===== config.mk =====
export PLATFORM = asap7
export DESIGN_NAME = mem_sram_port
export DESIGN_NICKNAME = d
export VERILOG_FILES = /design/src/rtl/mem_sram_port.sv
export SDC_FILE = /design/constraint.sdc
export NUM_CORES = 1
export LEC_CHECK = 0
export BUFFER_PORTS_ARGS = -buffer_cell BUFx4_ASAP7_75t_R
export CAP_MARGIN = 40
export CORE_ASPECT_RATIO = 1.2
export CORE_MARGIN = 1
export CORE_UTILIZATION = 30
export CORNER = TC
export DETAILED_ROUTE_END_ITERATION = 6
export HOLD_SLACK_MARGIN = 12.0
export PLACE_DENSITY = 0.55
export SETUP_SLACK_MARGIN = 20.0
export SYNTH_ARGS = -nofsm -noshare
export SYNTH_HDL_FRONTEND = slang
export SYNTH_SLANG_ARGS = --single-unit

===== constraint.sdc =====
# times in ps, capacitances in fF
create_clock -name ph1 -period 339 [get_ports ph1]
set_input_delay 67.8 -clock ph1 [delete_from_list [all_inputs] [get_ports ph1]]
set_output_delay 67.8 -clock ph1 [all_outputs]
set_load 0.5 [all_outputs]

===== src/rtl/mem_sram_port.sv =====
// Single-port asynchronous SRAM controller: registers one request from the cache
// controller and sequences SETUP / ACCESS (WAIT+1 cycles) / DONE with registered strobes.
module mem_sram_port #(
    parameter int unsigned WAIT = 2
) (
    input  logic        ph1,
    input  logic        ph2,
    input  logic        reset,
    input  logic [26:0] adr,
    input  logic [31:0] wdata,
    input  logic [3:0]  byteen,
    input  logic        rwb,
    input  logic        en,
    output logic [31:0] rdata,
    output logic        done,
    output logic        busy,
    output logic [26:0] sram_adr,
    output logic [31:0] sram_dq_o,
    output logic        sram_dq_oe,
    input  logic [31:0] sram_dq_i,
    output logic        sram_ce_n,
    output logic        sram_oe_n,
    output logic        sram_we_n,
    output logic [3:0]  sram_be_n
);

    localparam int unsigned ADR_W  = 27;
    localparam int unsigned DATA_W = 32;
    localparam int unsigned BE_W   = 4;
    localparam int unsigned CNT_W  = 4;

    typedef enum logic [1:0] {
        ST_IDLE,
        ST_SETUP,
        ST_ACCESS,
        ST_DONE
    } state_e;

    state_e              state_q, state_d;
    logic [CNT_W-1:0]    cnt_q, cnt_d;
    logic [ADR_W-1:0]    adr_q, adr_d;
    logic [DATA_W-1:0]   wdata_q, wdata_d;
    logic [BE_W-1:0]     byteen_q, byteen_d;
    logic                rwb_q, rwb_d;
    logic [DATA_W-1:0]   rdata_q, rdata_d;
    logic                done_q, done_d;
    logic                busy_q, busy_d;
    logic                ce_n_q, ce_n_d;
    logic                oe_n_q, oe_n_d;
    logic                we_n_q, we_n_d;
    logic                dq_oe_q, dq_oe_d;
    logic [BE_W-1:0]     be_n_q, be_n_d;
    logic [BE_W-1:0]     be_lanes_c;

    // ph2 exists only to pair with ph1 at the pad ring
    logic unused_ph2;
    assign unused_ph2 = ph2;

    // State, request and registered-output flops
    always_ff @(posedge ph1 or negedge reset) begin
        if (!reset) begin
            state_q  <= ST_IDLE;
            cnt_q    <= '0;
            adr_q    <= '0;
            wdata_q  <= '0;
            byteen_q <= '0;
            rwb_q    <= 1'b1;
            rdata_q  <= '0;
            done_q   <= 1'b0;
            busy_q   <= 1'b0;
            ce_n_q   <= 1'b1;
            oe_n_q   <= 1'b1;
            we_n_q   <= 1'b1;
            dq_oe_q  <= 1'b0;
            be_n_q   <= '1;
        end else begin
            state_q  <= state_d;
            cnt_q    <= cnt_d;
            adr_q    <= adr_d;
            wdata_q  <= wdata_d;
            byteen_q <= byteen_d;
            rwb_q    <= rwb_d;
            rdata_q  <= rdata_d;
            done_q   <= done_d;
            busy_q   <= busy_d;
            ce_n_q   <= ce_n_d;
            oe_n_q   <= oe_n_d;
            we_n_q   <= we_n_d;
            dq_oe_q  <= dq_oe_d;
            be_n_q   <= be_n_d;
        end
    end

    // Next state, request capture, wait counter and read-data capture
    always_comb begin
        state_d  = state_q;
        cnt_d    = cnt_q;
        adr_d    = adr_q;
        wdata_d  = wdata_q;
        byteen_d = byteen_q;
        rwb_d    = rwb_q;
        rdata_d  = rdata_q;
        case (state_q)
            ST_IDLE: begin
                if (en) begin
                    adr_d    = adr;
                    wdata_d  = wdata;
                    byteen_d = byteen;
                    rwb_d    = rwb;
                    state_d  = ST_SETUP;
                end
            end
            ST_SETUP: begin
                cnt_d   = CNT_W'(WAIT);
                state_d = ST_ACCESS;
            end
            ST_ACCESS: begin
                if (cnt_q == '0) begin
                    state_d = ST_DONE;
                    if (rwb_q) begin
                        rdata_d = sram_dq_i;
                    end
                end else begin
                    cnt_d = cnt_q - CNT_W'(1);
                end
            end
            ST_DONE: begin
                state_d = ST_IDLE;
            end
            default: begin
                state_d = ST_IDLE;
            end
        endcase
    end

    // Strobe decode from the upcoming state so every pad output comes straight from a flop
    always_comb begin
        be_lanes_c = rwb_d ? '0 : ~byteen_d;
        busy_d     = (state_d != ST_IDLE);
        done_d     = (state_d == ST_DONE);
        ce_n_d     = 1'b1;
        oe_n_d     = 1'b1;
        we_n_d     = 1'b1;
        dq_oe_d    = 1'b0;
        be_n_d     = '1;
        case (state_d)
            ST_SETUP: begin
                ce_n_d  = 1'b0;
                dq_oe_d = !rwb_d;
                be_n_d  = be_lanes_c;
            end
            ST_ACCESS: begin
                ce_n_d  = 1'b0;
                oe_n_d  = !rwb_d;
                we_n_d  = !(!rwb_d && (byteen_d != '0));
                dq_oe_d = !rwb_d;
                be_n_d  = be_lanes_c;
            end
            ST_DONE: begin
                dq_oe_d = !rwb_d;
                be_n_d  = be_lanes_c;
            end
            default: begin
                be_n_d = '1;
            end
        endcase
    end

    assign rdata      = rdata_q;
    assign done       = done_q;
    assign busy       = busy_q;
    assign sram_adr   = adr_q;
    assign sram_dq_o  = wdata_q;
    assign sram_dq_oe = dq_oe_q;
    assign sram_ce_n  = ce_n_q;
    assign sram_oe_n  = oe_n_q;
    assign sram_we_n  = we_n_q;
    assign sram_be_n  = be_n_q;

endmodule


==> results of run 1 <==
[where the power goes]
part           switching (mW)  internal, mW
logic                   0.361         0.557
registers              0.0940         0.658
clock network           0.132        0.0810
[cell type report]
| class | count | area (um2) |
|---|---|---|
| clock buffer | 12 | 1.371 |
| clock inverter | 4 | 0.6269 |
| fill | 1245 | 134.4 |
| inverter | 109 | 4.811 |
| multi-input combinational | 231 | 21.48 |
| sequential | 112 | 42.46 |
| tap | 124 | 3.616 |
| tie | 112 | 4.899 |
| timing repair buffer | 209 | 21.40 |
[per-stage QoR]
step           util, %  area (um2)  cells  setup slack (ps)
2_1_floorplan        -       76.25    587             93.86
3_3_place_gp     41.95       98.59    896             61.97
3_5_place_dp     41.95       98.59    896             58.76
4_1_cts          42.83       100.7    913             55.14
5_1_grt          42.83       100.7    913             33.62
6_report         42.83       100.7    913             43.36
[placed cells by master (no fill, tap or decap), drive strengths merged]
cell       count
AND2          60
CKINVDC        1
AND4           2
OR2            6
AO32           1
AO21          61
OR5            1
OR3            1
NAND3          1
OAI22          1
AND3           3
NAND2         39
XOR2           1
TIEHI        112
INV          112
DFFASRHQN    112
NOR2           5
BUF          221
OA211          1
AND5           1
OR4            2
OAI21          5
AO221          2
OA21          38
[routing by layer]
| layer | GRT usage, % | vias up | wire, um |
|---|---|---|---|
| M6 | 0 | 0 | 0 |
| M2 | 14.79 | 2759 | 617 |
| M7 | 0 | - | 0 |
| M1 | - | 1938 | - |
| M4 | 2.973 | 122 | 166 |
| M5 | 2.890 | 2 | 98 |
| M3 | 11.72 | 320 | 712 |
[sequential cells by signal, indices dropped and copies added (netlist names)]
| register | cells |
|---|---|
| sram_we_n | 1 |
| byteen_q | 4 |
| rwb_q | 1 |
| sram_oe_n | 1 |
| rdata | 32 |
| sram_dq_oe | 1 |
| sram_dq_o | 32 |
| sram_adr | 27 |
| sram_ce_n | 1 |
| sram_be_n | 4 |
| busy | 1 |
| done | 1 |
| state_q | 2 |
| cnt_q | 4 |
[repair_timing]
item                      4_1_cts  5_1_grt
hold buffers                    1        0
setup buffers                   0        0
hold endpoints to repair        4        0
[final timing paths]
path | start | endpoint | slack (ps) | cells after the start
hold reg to reg | sram_dq_o[0] | sram_dq_o[0] | 68 | 2
setup / recovery | state_q[0] | rdata[20] | 43 | 5
hold / removal | reset | rdata[29] | 23 | 2
min in group ph1 | sram_dq_i[25] | rdata[25] | 24 | 2
max in group asynchronous | reset | rdata[11] | 211 | 3
setup reg to reg | state_q[0] | rdata[20] | 43 | 5
[cells by family (layout without fill, tap and decap cells)]
family	Yosys count	in the layout	synth area share [%]
flops	112	112	59.46
buf+inv	132	334	10.39
other cells	1	112	0.06126
simple gates	121	121	15.17
compound gates	109	109	14.68
xor+xnor	1	1	0.2246
==> results by group, run 1 <==
Power and ir drop
  – Cell area power density: 18710 nW/um2
  – VDD IR max: 4.114 mV
  – Leak: 72.37 nW
  – Overall power: about 1.9 mW

Run
  – Max-cap viol count: 0

Synth
  – Post-synth top area share: 59.46%
  – Post-synthesis sequential area ratio: between 50% and 60%
  – Count leader, synth: DFFASRHQNx1
  – Synth Cell Area: 71.40 um2
  – Synth area leaders: DFFASRHQNx1 (59%), AND2x2 (7.4%), AO21x1 (7.4%)
  – Synth Register Bits: 112
  – Syn avg cell area: ~0.15 um2
  – Predominant post-synthesis flop cell: DFFASRHQNx1
  – Commonest cells post-synth: DFFASRHQNx1 (112), INVx1 (107), AND2x2 (60), AO21x1 (60)
  – Area leader, netlist: DFFASRHQNx1
  – Yosys warns: 1
  – Synth async-reset ratio: 100.0%
  – Mapped Cells: 476
  – Netlist cell types: 31

Routing
  – Drt pass-1 iters: 3
  – Avg WL per Cell: 1.747 um
  – Starting DRT DRC Count: 114
  – DR vias/cell: 5.631
  – Vias: approximately 5000
  – Routed Antenna Nets: 0
  – # DRC: 0
  – Final wirelength: roughly 1600 um

Floorplan
  – Core area: 235.0 um2
  – Initial Util: 30.38%
  – Die footprint: 303.9 um2
  – Die height: 18.90 um
  – Row Count: 62
  – # IOs: 201
  – Horiz. Die Dim: between 15 and 20 um

Clocking
  – Clk Tree Root Cell: BUFx4
  – Clock-pin slew on the worst setup and hold paths: 32 ps
  – # clock sinks: 112
  – Clock latency on the worst-skew pair: 67 ps
  – H-tree Lvls: 3
  – CTS Buf Count: 9
  – CTS tree: built
  – Clock Tree Buf Depth: 2
  – Resized Gates After CTS: 0

Timing
  – Final count of hold timing violations: 0
  – Max-slew headroom: 54.00%
  – Fmax: about 3400 MHz
  – Crit path time final: 295.6 ps
  – Fin crit share: 87.21%
  – Fin. max-slew vios: 0
  – Worst hold margin: ~23 ps
  – Clock Skew: 4.578 ps
  – Final setup fails: 0
  – Setup Total Neg Slack: 0 ps
  – RSZ-0062 raised after global routing: false
  – Slew of the pin with the lowest slew margin: 147.2 ps

Global route
  – Vias in the first global route: roughly 5000
  – Gr ovfl total: 0
  – First-pass GRT wire length: 2568 um
  – GRT Total Usage: 6.518%
  – Pin count of the biggest net entering global routing: 65

Setup path
  – CP top delay family: simple AND/OR/NAND/NOR gates
  – Buf+Inv Stages, Crit Path: 1
  – Crit path kind: register to register
  – Cell Chain, Critical Path: NAND2x2 > OR5x1 > BUFx6f > NAND2x1 > OA21x2
  – Critical-path maximum fanout: 64
  – WP data arrival: 346 ps
  – Crit path required time: 389 ps
  – Worst setup SP type: register
  – Endpoint class of the critical path: register
  – Max incr delay on CP: around 88 ps
  – Crit-path slowest cell: DFFASRHQNx1

Placement
  – Input/output buffers: just under 200
  – Routability cong.: 0.5452
  – DP Wirelength: 1224 um

Layout
  – Nets@finish: 884
  – Layout area overhead: 40.98%
  – Share of layout cells above drive strength 1: 42.46%
  – Diodes inserted: 0

Outcome
  – Status: finished, final reports clean

Worst hold path
  – HP Class: input port to async pin
(Power assumes the default switching activity.)
==> inputs of run 2 (changes only) <==
--- a/config.mk
+++ b/config.mk
@@ -12,8 +12,8 @@
 export CORE_UTILIZATION = 30
 export CORNER = TC
 export DETAILED_ROUTE_END_ITERATION = 6
+export GPL_TIMING_DRIVEN = 0
 export HOLD_SLACK_MARGIN = 12.0
-export PLACE_DENSITY = 0.55
 export SETUP_SLACK_MARGIN = 20.0
 export SYNTH_ARGS = -nofsm -noshare
 export SYNTH_HDL_FRONTEND = slang
==> run 2 against run 1 <==
Compared with the run above:
- total power rose by 0.82%
- worst setup slack gained 21 ps
- cell count up 1.8%
- clock-buffer cell count fell by 2
- fmax is 7.7% higher
- core utilization is 0.85 points higher
- worst hold slack got worse by 1.7 ps
- die area did not move
- via count shrank 2.3%
- largest cell class unchanged
==> results by group, run 2 (same netlist as run 1, synthesis figures left out) <==
Power and ir drop
  – P_int: 1.307 mW
  – Comb power frac: 50.9%
  – Switching share of power: 31.14%
  – Switch Pwr: 0.5913 mW
  – Overall power: 1.899 mW
  – Sequential fraction of design power: 39.3%
  – VDD IR max: 4.391 mV
  – Cell area power density: about 18000 nW/um2
  – Leak: around 77 nW
  – Clk pwr share: 9.8%

Layout
  – Commonest cells after routing, fill and taps aside: BUFx4 (208), DFFASRHQNx1 (112), TIEHIx1 (112)
  – Layout area overhead: 43.78%
  – Fillcell total: 1262
  – Share of layout cells above drive strength 1: 43.60%
  – Commonest non-fill, non-tap cell in the layout: BUFx4
  – Diodes inserted: 0
  – Nets@finish: 902

Timing
  – Final setup fails: 0
  – Setup Total Neg Slack: 0 ps
  – Clock Skew: between 7 and 8 ps
  – Final count of hold timing violations: 0
  – Max-slew headroom: 69.78%
  – Slew of the pin with the lowest slew margin: 96.72 ps
  – RSZ-0062 raised after global routing: false
  – Worst hold margin: 21.80 ps
  – Fmax: 3644 MHz
  – Fin crit share: 80.95%
  – Fin. max-slew vios: 0
  – Crit path time final: 274.4 ps

Worst hold path
  – Hold_sp: sram_dq_i[27]
  – Hold EP: rdata[27]
  – WHS Path Cells: 2
  – HP Class: input port to register

Floorplan
  – Core area: 235.0 um2
  – Horiz. Die Dim: ~16 um
  – Initial Util: 30.38%
  – # IOs: 201
  – Die height: 18.90 um
  – Row Count: 62
  – Die footprint: 303.9 um2

Placement
  – DP Wirelength: 1243 um
  – Input/output buffers: approximately 200
  – Routability cong.: 0.5433

Routing
  – Vias: 5021
  – DR vias/cell: 5.405
  – Final wirelength: between 1500 and 2000 um
  – Starting DRT DRC Count: roughly 120
  – Drt pass-1 iters: 2
  – Routed Antenna Nets: 0
  – # DRC: 0
  – Avg WL per Cell: 1.771 um

Clocking
  – Clock-pin slew on the worst setup and hold paths: approximately 34 ps
  – CTS Buf Count: 9
  – CTS tree: built
  – H-tree Lvls: 3
  – Resized Gates After CTS: 0
  – # clock sinks: 112
  – Clk Tree Root Cell: BUFx4
  – Hold Buf Count CTS: 0
  – Clock Tree Buf Depth: 2
  – Clock latency on the worst-skew pair: 69 ps
  – Setup Buffers After CTS: 0

Run
  – Max-cap viol count: 0

Setup path
  – R2r setup slk: 65 ps
  – Worst R2R Start: cnt_q[0]
  – CP Depth: 6
  – Critical-path maximum fanout: 10
  – Max incr delay on CP: roughly 87 ps
  – Endpoint class of the critical path: register
  – Cell Chain, Critical Path: NAND2x2 > OR5x1 > BUFx6f > BUFx12f > NAND2x1 > OA21x2
  – CP top delay family: flip-flops
  – Crit-path slowest cell: DFFASRHQNx1
  – Buf+Inv Stages, Crit Path: 2
  – Critical R2R Capture: rdata[20]
  – Worst setup SP type: register
  – Crit path kind: register to register
  – WP data arrival: 324 ps
  – Reg2Reg Depth: 6
  – Crit path required time: 389 ps

Global route
  – Pin count of the biggest net entering global routing: 113
  – Vias in the first global route: 4781
  – Gr ovfl total: 0
  – First-pass GRT wire length: approximately 2600 um
  – GRT Total Usage: 6.620%

Outcome
  – Status: finished, final reports clean
## run 2: cell count changes in the layout (fill, tap and decap cells not counted)
cell          before  now
CKINVDCx5p33       1    0
BUFx4f             0    3
BUFx8              1    0
BUFx2              2   13
INVx4              1    2
BUFx3              5    6
BUFx6f             4    2
BUFx12f            0    3
BUFx10             1    0
BUFx24             0    2
## run 2: metrics by stage
stage	instances	util (%)	area (um2)	setup WS, ps
6_report	929	43.68	102.7	64.58
5_1_grt	929	43.68	102.7	54.56
4_1_cts	924	43.21	101.6	65.35
3_5_place_dp	910	42.62	100.2	72.06
3_3_place_gp	910	42.62	100.2	71.83
2_1_floorplan	587	-	76.25	93.86
## run 2: worst max-delay path by stage
stage	startpoint	endpoint	slack, ps
floorplan	cnt_q[0]	rdata[10]	94
global placement	cnt_q[0]	rdata[21]	72
detailed placement	cnt_q[0]	rdata[22]	72
CTS	cnt_q[0]	rdata[20]	65
global route	cnt_q[0]	rdata[11]	55
finish	cnt_q[0]	rdata[20]	65
## run 2: routing by layer
metal	wire (um)	global-route usage (%)	up-vias
M1	-	-	1972
M2	648	14.95	2633
M3	722	11.76	289
M4	146	2.832	127
M5	128	3.391	0
M6	0	0	0
M7	0	0	-
## run 2: layout make-up
| cell class | count | area, um2 | area share [%] |
|---|---|---|---|
| clock buffers | 10 | 0.9914 | 0.9658 |
| plain buffers | 23 | 2.610 | 2.542 |
| multi-input cells | 231 | 21.48 | 20.92 |
| clock inverters | 4 | 0.3937 | 0.3835 |
| tie cells | 112 | 4.899 | 4.772 |
| flip-flops and latches | 112 | 42.46 | 41.36 |
| inverters | 109 | 4.811 | 4.687 |
| well taps | 124 | 3.616 | 3.522 |
| repair buffers | 204 | 21.40 | 20.85 |
## run 2: power by group through the flow
stage	Sequential (mW)	Combinational (mW)	Clock, mW
after global placement	0.760	0.974	0
final	0.746	0.966	0.186
after detailed placement	0.762	0.973	0
after floorplan	0.751	0.572	0
after global routing	0.757	1.02	0.204
after CTS	0.749	0.978	0.193
